--- config.mk ---
export PLATFORM = ihp-sg13g2
export DESIGN_NAME = mul_div_unit_flat
export DESIGN_NICKNAME = d
export VERILOG_FILES = /design/src/rtl/mul_div_unit_if.sv /design/src/rtl/mul_div_unit.sv /design/src/flat_wrapper.sv
export SDC_FILE = /design/constraint.sdc
export NUM_CORES = 1
export LEC_CHECK = 0
export BUFFER_PORTS_ARGS = -buffer_cell sg13g2_buf_2
export CORE_MARGIN = 20
export CORE_UTILIZATION = 25
export CTS_CLUSTER_DIAMETER = 200
export DETAILED_ROUTE_END_ITERATION = 10
export GPL_ROUTABILITY_DRIVEN = 0
export SLEW_MARGIN = 20
export SYNTH_ARGS = -nofsm -noshare
export SYNTH_HDL_FRONTEND = slang
export SYNTH_SLANG_ARGS = --single-unit
--- constraint.sdc ---
create_clock -name clock -period 3.7 [get_ports clock]
set_input_delay 0.74 -clock clock [delete_from_list [all_inputs] [get_ports clock]]
set_output_delay 0.74 -clock clock [all_outputs]
set_load 0.005 [all_outputs]
--- src/rtl/mul_div_unit_if.sv ---
// rtl/mul_div_unit_if.sv - CPU-side handshake and HI/LO bus of the multiply/divide unit
interface mul_div_unit_if #(
  parameter int WIDTH = 32
);
  logic             start;
  logic [1:0]       op;
  logic [WIDTH-1:0] a;
  logic [WIDTH-1:0] b;
  logic             mthi;
  logic             mtlo;
  logic [WIDTH-1:0] hi_in;
  logic [WIDTH-1:0] lo_in;
  logic             busy;
  logic             done;
  logic             div_zero;
  logic [WIDTH-1:0] hi;
  logic [WIDTH-1:0] lo;

  modport master (
    output start, op, a, b, mthi, mtlo, hi_in, lo_in,
    input  busy, done, div_zero, hi, lo
  );

  modport slave (
    input  start, op, a, b, mthi, mtlo, hi_in, lo_in,
    output busy, done, div_zero, hi, lo
  );
endinterface

--- src/rtl/mul_div_unit.sv ---
// rtl/mul_div_unit.sv - iterative shift-add multiplier / restoring divider owning HI/LO
module mul_div_unit #(
  parameter int WIDTH = 32
) (
  input  logic          clock,
  input  logic          reset,
  mul_div_unit_if.slave bus
);
  localparam int CNT_W = $clog2(WIDTH + 1);

  typedef enum logic [1:0] {IDLE, RUN, FIN} state_t;

  state_t             state_q, state_d;
  logic [CNT_W-1:0]   cnt_q;
  logic               is_div_q, qsign_q, rsign_q;
  logic [WIDTH-1:0]   a_mag_q, b_mag_q, a_raw_q;
  logic [WIDTH-1:0]   rem_q, quot_q;
  logic [WIDTH-1:0]   hi_q, lo_q;
  logic               done_q, dz_q;
  logic               busy_w;

  logic               sa, sb;
  logic [WIDTH-1:0]   a_abs, b_abs;
  logic [WIDTH:0]     mul_sum, div_shift, div_trial;
  logic [2*WIDTH-1:0] prod, prod_fix;
  logic [WIDTH-1:0]   quo_fix, rem_fix;

  always_ff @(posedge clock) begin
    if (reset) state_q <= IDLE;
    else       state_q <= state_d;
  end

  always_comb begin
    state_d = state_q;
    case (state_q)
      IDLE:    if (bus.start) state_d = RUN;
      RUN:     if (cnt_q == CNT_W'(WIDTH - 1)) state_d = FIN;
      FIN:     state_d = IDLE;
      default: state_d = IDLE;
    endcase
  end

  always_comb begin
    busy_w = (state_q != IDLE);
  end

  // Operand magnitudes; op[0]=0 selects the signed variants
  always_comb begin
    sa    = ~bus.op[0] & bus.a[WIDTH-1];
    sb    = ~bus.op[0] & bus.b[WIDTH-1];
    a_abs = sa ? -bus.a : bus.a;
    b_abs = sb ? -bus.b : bus.b;
  end

  // rem_q:quot_q is the 2*WIDTH accumulator for multiply and remainder:quotient for divide
  always_comb begin
    mul_sum   = {1'b0, rem_q} + (quot_q[0] ? {1'b0, a_mag_q} : {(WIDTH+1){1'b0}});
    div_shift = {rem_q, quot_q[WIDTH-1]};
    div_trial = div_shift - {1'b0, b_mag_q};
    prod      = {rem_q, quot_q};
    prod_fix  = qsign_q ? -prod : prod;
    quo_fix   = qsign_q ? -quot_q : quot_q;
    rem_fix   = rsign_q ? -rem_q : rem_q;
  end

  always_ff @(posedge clock) begin
    if (reset) begin
      cnt_q    <= '0;
      is_div_q <= 1'b0;
      qsign_q  <= 1'b0;
      rsign_q  <= 1'b0;
      a_mag_q  <= '0;
      b_mag_q  <= '0;
      a_raw_q  <= '0;
      rem_q    <= '0;
      quot_q   <= '0;
      hi_q     <= '0;
      lo_q     <= '0;
      done_q   <= 1'b0;
      dz_q     <= 1'b0;
    end else begin
      done_q <= 1'b0;
      case (state_q)
        IDLE: begin
          if (bus.start) begin
            cnt_q    <= '0;
            is_div_q <= bus.op[1];
            qsign_q  <= sa ^ sb;
            rsign_q  <= sa;
            a_mag_q  <= a_abs;
            b_mag_q  <= b_abs;
            a_raw_q  <= bus.a;
            rem_q    <= '0;
            quot_q   <= bus.op[1] ? a_abs : b_abs;
            dz_q     <= 1'b0;
          end else begin
            if (bus.mthi) hi_q <= bus.hi_in;
            if (bus.mtlo) lo_q <= bus.lo_in;
          end
        end
        RUN: begin
          cnt_q <= cnt_q + CNT_W'(1);
          if (is_div_q) begin
            rem_q  <= div_trial[WIDTH] ? div_shift[WIDTH-1:0] : div_trial[WIDTH-1:0];
            quot_q <= {quot_q[WIDTH-2:0], ~div_trial[WIDTH]};
          end else begin
            rem_q  <= mul_sum[WIDTH:1];
            quot_q <= {mul_sum[0], quot_q[WIDTH-1:1]};
          end
        end
        FIN: begin
          done_q <= 1'b1;
          if (!is_div_q) begin
            hi_q <= prod_fix[2*WIDTH-1:WIDTH];
            lo_q <= prod_fix[WIDTH-1:0];
          end else if (b_mag_q == '0) begin
            hi_q <= a_raw_q;
            lo_q <= '1;
            dz_q <= 1'b1;
          end else begin
            hi_q <= rem_fix;
            lo_q <= quo_fix;
          end
        end
        default: ;
      endcase
    end
  end

  assign bus.busy     = busy_w;
  assign bus.done     = done_q;
  assign bus.div_zero = dz_q;
  assign bus.hi       = hi_q;
  assign bus.lo       = lo_q;
endmodule

--- src/flat_wrapper.sv ---
// flat-port wrapper written by rule: the top's interface ports become plain ports
module mul_div_unit_flat 
#(
  parameter int WIDTH = 32
)
  (clock, reset, bus_start, bus_op, bus_a, bus_b, bus_mthi, bus_mtlo, bus_hi_in, bus_lo_in, bus_busy, bus_done, bus_div_zero, bus_hi, bus_lo);
  mul_div_unit_if #(.WIDTH(WIDTH)) bus_i ();
  input  logic clock;
  input  logic reset;
  input wire logic [$bits(bus_i.start)-1:0] bus_start;
  input wire logic [$bits(bus_i.op)-1:0] bus_op;
  input wire logic [$bits(bus_i.a)-1:0] bus_a;
  input wire logic [$bits(bus_i.b)-1:0] bus_b;
  input wire logic [$bits(bus_i.mthi)-1:0] bus_mthi;
  input wire logic [$bits(bus_i.mtlo)-1:0] bus_mtlo;
  input wire logic [$bits(bus_i.hi_in)-1:0] bus_hi_in;
  input wire logic [$bits(bus_i.lo_in)-1:0] bus_lo_in;
  output wire logic [$bits(bus_i.busy)-1:0] bus_busy;
  output wire logic [$bits(bus_i.done)-1:0] bus_done;
  output wire logic [$bits(bus_i.div_zero)-1:0] bus_div_zero;
  output wire logic [$bits(bus_i.hi)-1:0] bus_hi;
  output wire logic [$bits(bus_i.lo)-1:0] bus_lo;
  assign bus_i.start = bus_start;
  assign bus_i.op = bus_op;
  assign bus_i.a = bus_a;
  assign bus_i.b = bus_b;
  assign bus_i.mthi = bus_mthi;
  assign bus_i.mtlo = bus_mtlo;
  assign bus_i.hi_in = bus_hi_in;
  assign bus_i.lo_in = bus_lo_in;
  assign bus_busy = bus_i.busy;
  assign bus_done = bus_i.done;
  assign bus_div_zero = bus_i.div_zero;
  assign bus_hi = bus_i.hi;
  assign bus_lo = bus_i.lo;
  mul_div_unit #(.WIDTH(WIDTH)) u_core (.clock(clock), .reset(reset), .bus(bus_i));
endmodule
* After elaboration in Yosys (flattened, before gate mapping)
Cells that the tools add are included.
** Word-level totals
- Register bits after elaboration :: 237
- Bits in latches :: 0
- RAM bits :: 0
- ROM bits :: 0
- Input port bits :: 135
- Output and inout port bits :: 67
- Logic and storage cells :: 82
- Memories :: 0
** Operators by class
- Add/sub/neg operators :: 8
- Multipliers :: 0
- Divide/modulo/power cells :: 0
- $lt $le $gt $ge :: 0
- Equal/unequal tests :: 10
- Shift operators :: 0
- Multiplexer cells :: 34
- Bitwise operators :: 5
- Reduce and logical (&&, ||, !) cells :: 11
** Operators with widths (number)
- two-way mux 32 bit :: 19
- one-hot mux 32 bit (2 select lines) :: 4
- negation 32 bit :: 4
- two-way mux 64 bit :: 1
- negation 64 bit :: 1
- adder 32 x 33 -> 33 bit :: 1
- subtractor 33 x 32 -> 33 bit :: 1
- logical NOT 32 bit :: 1
- one-hot mux 6 bit (2 select lines) :: 1
- != test 2 bit, second input constant :: 4
- adder 6 x 1 -> 6 bit, second input constant :: 1
- equality test 6 x 5 -> 1 bit, second input constant :: 1
- two-way mux 6 bit :: 1
- != test 2 x 1 -> 1 bit, second input constant :: 3
- AND reduction 2 bit :: 3
- AND reduction 3 bit :: 2
- nonzero test 2 bit :: 3
- two-way mux 1 bit :: 4
- two-way mux 2 bit :: 2
- one-hot mux 2 bit (2 select lines) :: 1
- AND reduction 4 bit :: 1
- bitwise AND 1 bit :: 2
- equality test 2 x 1 -> 1 bit, second input constant :: 1
- equality test 2 bit, second input constant :: 1
- 4 further kinds :: 5

* Depth between registers and ports, before layout
Gate-level depths: netlist (run 1).
- Depth in word-level cells :: 6
- Gate-level depth with buffers :: 18
- Depth with buffers taken out :: 13

* Least setup slack after synthesis (run 1)
No wires, ideal clock.
- Kind :: input to register
- From :: in bus_a[0]
- To :: reg u_core.quot_q[31]
- Setup time :: 0.116 ns
- Arrival time :: 2.598 ns
- Setup slack :: 0.985 ns
- Stages on the path :: 15
- Buffers on the path :: 2
- Path through :: buf_16 -> nor4_2 -> nand4_1 -> nor4_2 -> nand4_1 -> nor3_2 -> nand2b_2 -> or4_1 -> buf_4 -> nor4_2 -> nor2b_2 -> o21ai_1 -> mux2_1 -> o21ai_1 -> and2_1
** Between the ends
- Longest elaborated chain between the ends :: 5
** Ends and longest elaborated chain
- from (decl) :: line flat_wrapper.sv:12 : input wire logic [$bits(bus_i.a)-1:0] bus_a;
- negation 32 bit :: line mul_div_unit.sv:51 : a_abs = sa ? -bus.a : bus.a;
- two-way mux 32 bit :: line mul_div_unit.sv:51
- two-way mux 32 bit :: line mul_div_unit.sv:94 : quot_q <= bus.op[1] ? a_abs : b_abs;
- two-way mux 32 bit :: line mul_div_unit.sv:85 : if (bus.start) begin
- one-hot mux 32 bit (2 select lines) :: line mul_div_unit.sv:83 : case (state_q)
- to (signal assigned) :: line mul_div_unit.sv:94
- to (signal assigned) :: line mul_div_unit.sv:105 : quot_q <= {quot_q[WIDTH-2:0], ~div_trial[WIDTH]};
- to (signal assigned) :: line mul_div_unit.sv:108 : quot_q <= {mul_sum[0], quot_q[WIDTH-1:1]};
- to (decl) :: line mul_div_unit.sv:17 : logic [WIDTH-1:0] rem_q, quot_q;
No other way between the ends. The select of a mux whose other input is x is not followed.
A chain may end at the register's enable or synchronous reset.

* Worst setup path after layout (run 1)
- From :: reg u_core.quot_q[0]
- To :: reg u_core.rem_q[30]
** Between the ends
- Longest elaborated chain between the ends :: 4
** Ends and longest elaborated chain
- two-way mux 32 bit :: line mul_div_unit.sv:57 : mul_sum = {1'b0, rem_q} + (quot_q[0] ? {1'b0, a_mag_q} : {(WIDTH+1){1'b0}});
- adder 32 x 33 -> 33 bit :: line mul_div_unit.sv:57
- two-way mux 32 bit :: line mul_div_unit.sv:103 : if (is_div_q) begin
- one-hot mux 32 bit (2 select lines) :: line mul_div_unit.sv:83
- to (signal assigned) :: line mul_div_unit.sv:104 : rem_q <= div_trial[WIDTH] ? div_shift[WIDTH-1:0] : div_trial[WIDTH-1:0];
- to (signal assigned) :: line mul_div_unit.sv:107 : rem_q <= mul_sum[WIDTH:1];
- to (decl) :: line mul_div_unit.sv:17
No other way between the ends.

==> results of run 1 <==
-- final timing paths --
kind	from	to	slack, ns	depth (start not counted)
worst max-delay path	u_core.quot_q[0]	u_core.rem_q[30]	0.60	15
worst min-delay path	u_core.a_raw_q[12]	u_core.a_raw_q[12]	0.30	2
worst max register to register	u_core.quot_q[0]	u_core.rem_q[30]	0.60	15
worst min register to register	u_core.a_raw_q[12]	u_core.a_raw_q[12]	0.30	2
-- stage by stage --
| stage | utilization [%] | area, µm² |
|---|---|---|
| after floorplan | - | 38300 |
| after CTS | 28.5 | 41200 |
| after global routing | 28.5 | 41200 |
| after detailed placement | 27.2 | 39300 |
| final | 28.5 | 41200 |
| after global placement | 27.2 | 39300 |
-- routing by layer --
layer / vias to the layer above / global-route usage (%) / routed length [µm]
Metal1: 10500 / - / -
Metal4: 8 / 0.382 / 5920
Metal3: 748 / 12.5 / 48800
Metal5: - / 0 / 31
Metal2: 9665 / 17.4 / 51000
-- cell usage in the layout (no fill, tap or decap), drive strengths merged --
| master | instances |
|---|---|
| and2 | 31 |
| mux2 | 35 |
| inv | 107 |
| dfrbpq | 236 |
| or3 | 10 |
| nor2 | 353 |
| and4 | 2 |
| nor2b | 60 |
| nand3b | 6 |
| a221oi | 69 |
| tiehi | 236 |
| nand3 | 65 |
| nor3 | 102 |
| xnor2 | 176 |
| a21o | 18 |
| nand2 | 332 |
| a21oi | 297 |
| or4 | 10 |
| nor4 | 41 |
| and3 | 6 |
| o21ai | 304 |
| a22oi | 71 |
| buf | 532 |
| nand2b | 76 |
| or2 | 42 |
| xor2 | 82 |
| nand4 | 24 |
-- cell type report --
| class | instances | area (µm²) |
|---|---|---|
| repair buffers | 491 | 3940 |
| flip-flops and latches | 236 | 11600 |
| inverters | 106 | 577 |
| tie cells | 236 | 1710 |
| clock buffers | 41 | 1860 |
| multi-input cells | 2212 | 21500 |
| fillers | 10000 | 103000 |
| clock inverters | 1 | 10.9 |
-- logic make-up (layout without fill, tap and decap cells) --
| family | after synthesis | after routing | synth area share [%] |
|---|---|---|---|
| compound gates | 759 | 759 | 20.4 |
| buf+inv | 481 | 639 | 9.55 |
| simple gates | 1160 | 1160 | 26.4 |
| mux | 35 | 35 | 1.74 |
| flops | 236 | 236 | 31.6 |
| other cells | 1 | 236 | 0.0199 |
| xor+xnor | 258 | 258 | 10.2 |
-- state kept, by name, indices dropped and copies added (netlist names) --
register             cells
u_core.bus.hi           32
u_core.bus.done          1
u_core.a_mag_q          31
u_core.bus.div_zero      1
u_core.b_mag_q          32
u_core.rem_q            32
u_core.a_raw_q          32
u_core.cnt_q             6
u_core.is_div_q          1
u_core.state_q           2
u_core.quot_q           32
u_core.qsign_q           1
u_core.rsign_q           1
u_core.bus.lo           32
-- power by group through the flow --
stage,logic (W),clock network [W],registers (W)
finish,0.00107,0.00250,0.00374
global route,0.00119,0.00259,0.00376
CTS,0.00106,0.00250,0.00374
detailed placement,0.00106,0,0.00377
global placement,0.00105,0,0.00377
floorplan,0.000774,0,0.00368
-- worst register-to-register path, stage by stage (launching register included) --
cell	delay (ns)
dfrbpq_1	0.26
buf_1	0.22
buf_1	0.17
buf_1	0.18
a21oi_1	0.13
or2_1	0.15
nor3_1	0.12
a21oi_1	0.14
nor4_1	0.34
o21ai_1	0.28
o21ai_1	0.31
mux2_1	0.22
a221oi_1	0.15
xnor2_1	0.13
nand2_1	0.08
a21oi_1	0.09
==> summary.md, run 1 <==
| Metric | Value |
|---|---|
| CTS Buf Count | 39 |
| Worst Setup Slack, final | 0.600 ns |
| Internal power | 0.00564 W |
| CTS tree | built |
| Synthesized area | 36500 µm² |
| Cell count after synthesis | 2930 |
| Gr ovfl total | 0 |
| Die ar. | 178000 µm² |
| Port bufs | 201 |
| Clock Pin Slew Worst Setup and Hold Paths | 0.03 ns |
| Final Slew Violations | 0 |
| Final nets | 3457 |
| Max-cap violation count | 0 |
| WP buf/inv | 3 |
| Initial DRC count | 1290 |
| Final Critical Period | 3.10 ns |
| 1st-pass router iterations | 5 |
| Peak ir drop on the vdd network | 5.94 mV |
| Post-DP HPWL | 88.3 mm |
| CTS Root Cell | buf_16 |
| DP Cell Count | 3281 |
| Measured slew at the worst slew-check pin | 0.629 ns |
| Tap cell count | 0 |
| Slowest CP cell | nor4_1 |
| Share of layout cells above drive strength 1 | 7.94% |
| Core region area | 144000 µm² |
| First-pass GRT wire length | 152 mm |
| Antenna viol nets, final | 0 |
| Cell Pwr Density | 178 nW/µm² |
| Starting Density | 25.3% |
| Layout area overhead | 12.6% |
| Overall Power | 0.00732 W |
| Hold_ws | 0.301 ns |
| Top delay family on crit path | compound AO/OA/AOI/OAI gates |
| Area leader, netlist | dfrbpq_1 |
| Final std cells w/o fill | 3323 |
| I/O pins | 202 |
| Synth Register Bits | 236 |
| Final Hold Viols | 0 |
| Crit path max fanout | 8 |
| Setup crit end kind | flop |
| Synth Flop Type | dfrbpq_1 |
| LEAKAGE | 6580 nW |
| Cts repair resizes | 0 |
| Pins over their fanout limit | 0 |
| Sw power | 0.00167 W |
| Total wire length | 106 mm |
| Crit Path Class | reg -> reg |
| # diodes | 0 |
| Area share of the largest cell type after synthesis | 31.6% |
| Vias in the first global route | 20100 |
| Hold Path Class | reg -> reg |
| CTS Hold Bufs | 0 |
| H-tree depth | 3 |
| Post-CTS setup buffers | 0 |
| Max clock buf depth | 3 |
| Worst skew pair latency | 0.27 ns |
| Most common cell in the netlist | nor2_1 |
| Final number of setup-violating endpoints | 0 |
| DR DRC count | 0 |
| Critical path cell sequence | buf_1 > buf_1 > buf_1 > a21oi_1 > or2_1 > nor3_1 > a21oi_1 > nor4_1 > o21ai_1 > o21ai_1 > mux2_1 > a221oi_1 > xnor2_1 > nand2_1 > a21oi_1 |
| Initial antenna violation count | 1 |
| Fmax | 0.323 GHz |
| Worst Setup Start Kind | flop |
| Setup TNS | 0 ns |
| Slew margin rel. | 74.9% |
| Avg Cell Area, Syn | 12.5 µm² |
| Netlist cell types | 36 |
| Clock power share | 34.2% |
| Pre-CTS WS | 0.508 ns |
| YS warnings | 1 |
| Sw Share | 22.9% |
| Status | complete, no violations |
| Synth top cells by count | 353 x nor2_1, 332 x nand2_1, 329 x buf_1, 304 x o21ai_1, 297 x a21oi_1 |
| Sequential share of the synthesized area | 31.6% |
| GRT Util Overall | 7.46% |
| Combinational Power Share | 14.7% |
| WP data arrival | 3.24 ns |
| Critical path required time | 3.84 ns |
| Routed vias | 20900 |
| Row count | 100 |
| Tcrit/Tclk final | 83.8% |
| Die Height | 422 µm |
| RSZ-0062 raised after global routing | false |
| Largest net degree at the start of global routing | 9 |
| Vias per cell | 6.30 |
| Sequential group share of total power | 51.2% |
| Final Skew | 0.00987 ns |
| CP max stage delay | 0.34 ns |
| Clock sinks | 236 |
| DR WL/cell | 31.8 µm |
| Die W | 422 µm |
| Largest cells by area after synthesis | dfrbpq_1 32%, o21ai_1 7.5%, a21oi_1 7.4%, nor2_1 7.0%, xnor2_1 7.0% |
(Power assumes the default switching activity.)
==> run 2: changes to the inputs <==
==> constraint.sdc (replaced) <==
create_clock -name clock -period 2.7 [get_ports clock]
set_input_delay 0.54 -clock clock [delete_from_list [all_inputs] [get_ports clock]]
set_output_delay 0.54 -clock clock [all_outputs]
set_load 0.005 [all_outputs]
==> run 2 against run 1 <==
  * Fmax grew 21%
  * Utilization is 0.95 points higher
  * Worst setup slack worse by 0.47 ns
  * Routed wire length up 3.4%
  * Critical path type unchanged
  * Sequential power is 37% higher
  * Sequential share of layout area decreased by 0.91 points
  * Critical path depth down 1
  * Non-clock buffer count increased by 140
  * Power is 38% higher
  * Sequential cell count did not move
  * Via count is 2.7% higher
  * Combinational power rose by 46%
==> summary.md, run 2 (synthesized netlist as in run 1, its figures left out) <==
| Metric | Value |
|---|---|
| Status | complete, no violations |
| Critical path required time | 2.85 ns (-0.99 ns) |
| CTS Hold Bufs | 0 (unchanged) |
| CP max stage delay | 0.29 ns (-0.05 ns) |
| Slew margin rel. | 76.3% (+1.4 points) |
| Vias in the first global route | 20700 (+3.1%) |
| Tap cell count | 0 (unchanged) |
| Die W | 422 µm (unchanged) |
| Share of layout cells above drive strength 1 | 9.41% (+1.5 points) |
| Die ar. | 178000 µm² (unchanged) |
| Crit Path Class | reg -> reg |
| Initial antenna violation count | 1 (unchanged) |
| CTS Buf Count | 39 (unchanged) |
| WP buf/inv | 1 (-2) |
| Starting Density | 25.3% (unchanged) |
| Hold Path Class | reg -> reg |
| First-pass GRT wire length | 156 mm (+2.4%) |
| Clock sinks | 236 (unchanged) |
| Final Critical Period | 2.57 ns (-0.532 ns) |
| Max-cap violation count | 0 (unchanged) |
| Total wire length | 109 mm (+3.4%) |
| DR DRC count | 0 (unchanged) |
| Worst Setup Start Kind | flop |
| Fmax | 0.389 GHz (+21%) |
| DR WL/cell | 31.6 µm (-0.78%) |
| Crit path max fanout | 6 (-2) |
| Port bufs | 201 (unchanged) |
| Routed vias | 21500 (+2.7%) |
| CTS Root Cell | buf_16 |
| Final Hold Viols | 0 (unchanged) |
| Final Skew | 0.00934 ns (-0.000535 ns) |
| Sw power | 0.00232 W (+39%) |
| Antenna viol nets, final | 0 (unchanged) |
| Measured slew at the worst slew-check pin | 0.593 ns (-0.0362 ns) |
| Sequential group share of total power | 50.7% (-0.5 points) |
| Combinational Power Share | 15.5% (+0.8 points) |
| Metal4 Wirelength | 6.42 mm (+8.4%) |
| Row count | 100 (unchanged) |
| I/O pins | 202 (unchanged) |
| Initial DRC count | 1578 (+22%) |
| Worst skew pair latency | 0.28 ns (about the same) |
| Critical path cell sequence | or4_1 > nor4_2 > nand4_1 > nor4_2 > nand3_1 > or3_2 > nand2b_1 > o21ai_1 > nor3_1 > a221oi_1 > buf_1 > o21ai_1 > o21ai_1 > nor2_1 |
| Pins over their fanout limit | 0 (unchanged) |
| Core region area | 144000 µm² (unchanged) |
| LEAKAGE | 6510 nW (-1.0%) |
| Commonest non-fill, non-tap cell in the layout | buf_1 |
| Post-DP HPWL | 91.4 mm (+3.5%) |
| Vias per cell | 6.21 (-1.4%) |
| GRT Util Overall | 7.68% (+0.23 points) |
| Final Util | 29.5% (+0.95 points) |
| 1st-pass router iterations | 5 (unchanged) |
| Fill count | 9948 (-0.96%) |
| Overall Power | 0.0101 W (+38%) |
| Final nets | 3597 (+4.0%) |
| Peak ir drop on the vdd network | 20.9 mV (+250%) |
| Final number of setup-violating endpoints | 0 (unchanged) |
| CTS tree | built |
| Seq. cell area | 11600 µm² (about the same) |
| Cell Pwr Density | 238 nW/µm² (+34%) |
| Top delay family on crit path | simple AND/OR/NAND/NOR gates |
| # diodes | 0 (unchanged) |
| Largest net degree at the start of global routing | 9 (unchanged) |
| RSZ-0062 raised after global routing | true |
| WP data arrival | 2.72 ns (-0.52 ns) |
| Layout area overhead | 16.4% |
| Top sig layer | Metal5 |
| Sw Share | 23.0% (+0.097 points) |
| Area occupied by multi-input gates | 21600 µm² (+0.41%) |
| Tcrit/Tclk final | 95.1% (+11 points) |
| Clock power share | 33.9% (-0.3 points) |
| Clock Pin Slew Worst Setup and Hold Paths | 0.02 ns (about the same) |
| Gr ovfl total | 0 (unchanged) |
| Internal power | 0.00778 W (+38%) |
| Die Height | 422 µm (unchanged) |
| Most used cell, CP | o21ai_1 |
| Setup crit end kind | flop |
| H-tree depth | 3 (unchanged) |
| Slowest CP cell | or3_2 |
| Most frequent cells in the layout | 372 x buf_1, 353 x nor2_1, 332 x nand2_1 |
| Wire length on Metal3 | 51.1 mm (+4.7%) |
| Metal2 Wirelength | 51.5 mm (+1.0%) |
| Max clock buf depth | 3 (unchanged) |
| Final Slew Violations | 0 (unchanged) |
## run 2: changes by cell type in the layout (fill, tap and decap cells not counted), moves of 2 or more
cell	before	now
buf_4	0	7
buf_8	0	5
buf_16	41	43
nor4_2	8	13
buf_1	282	372
nor4_1	33	28
nor3_2	2	5
buf_2	209	245
nor3_1	100	97
## run 2: timing repair
item	in CTS	in global routing
resized for setup	2	15
endpoints found under the setup margin	4	27
setup buffers	1	5
pin swaps	0	2
## run 2: final cells by class
| class | count | area share (%) |
|---|---|---|
| multi-input cells | 2212 | 50.7 |
| clock inverters | 1 | 0.0256 |
| repair buffers | 631 | 12.3 |
| clock buffers | 41 | 4.37 |
| inverters | 106 | 1.36 |
| flip-flops and latches | 236 | 27.2 |
| tie cells | 236 | 4.03 |
## run 2: per-layer routing
metal / track usage (%) / vias up
Metal1: - / 10800
Metal2: 17.6 / 9840
Metal3: 13.2 / 839
Metal4: 0.326 / 22
Metal5: 0.0513 / -
## run 2: power groups by stage
stage	registers, W	logic [W]	clock network [W]
after CTS	0.00512	0.00154	0.00344
final	0.00512	0.00156	0.00343
after global placement	0.00515	0.00152	0
after floorplan	0.00504	0.00106	0
after global routing	0.00514	0.00171	0.00356
after detailed placement	0.00516	0.00153	0
## run 2: worst paths after layout
kind | from | to | slack [ns] | depth (start not counted)
setup / recovery | u_core.quot_q[0] | u_core.bus.hi[21] | 0.13 | 14
hold / removal | u_core.cnt_q[5] | u_core.state_q[1] | 0.29 | 1
setup reg to reg | u_core.quot_q[0] | u_core.bus.hi[21] | 0.13 | 14
hold reg to reg | u_core.cnt_q[5] | u_core.state_q[1] | 0.29 | 1
## run 2: per-stage QoR
stage                     worst slack (ns)  instance area (µm²)  std cells  hold WS, ns  setup TNS (ns)
final                                0.132                42500       3463        0.292               0
after global routing               -0.0211                42500       3463        0.309         -0.0211
after CTS                           0.0109                42400       3458        0.292               0
after detailed placement            -0.150                40500       3415        0.284          -0.985
after global placement              -0.123                40500       3414        0.279          -0.500
after floorplan                      0.185                38300       3165        0.260               0
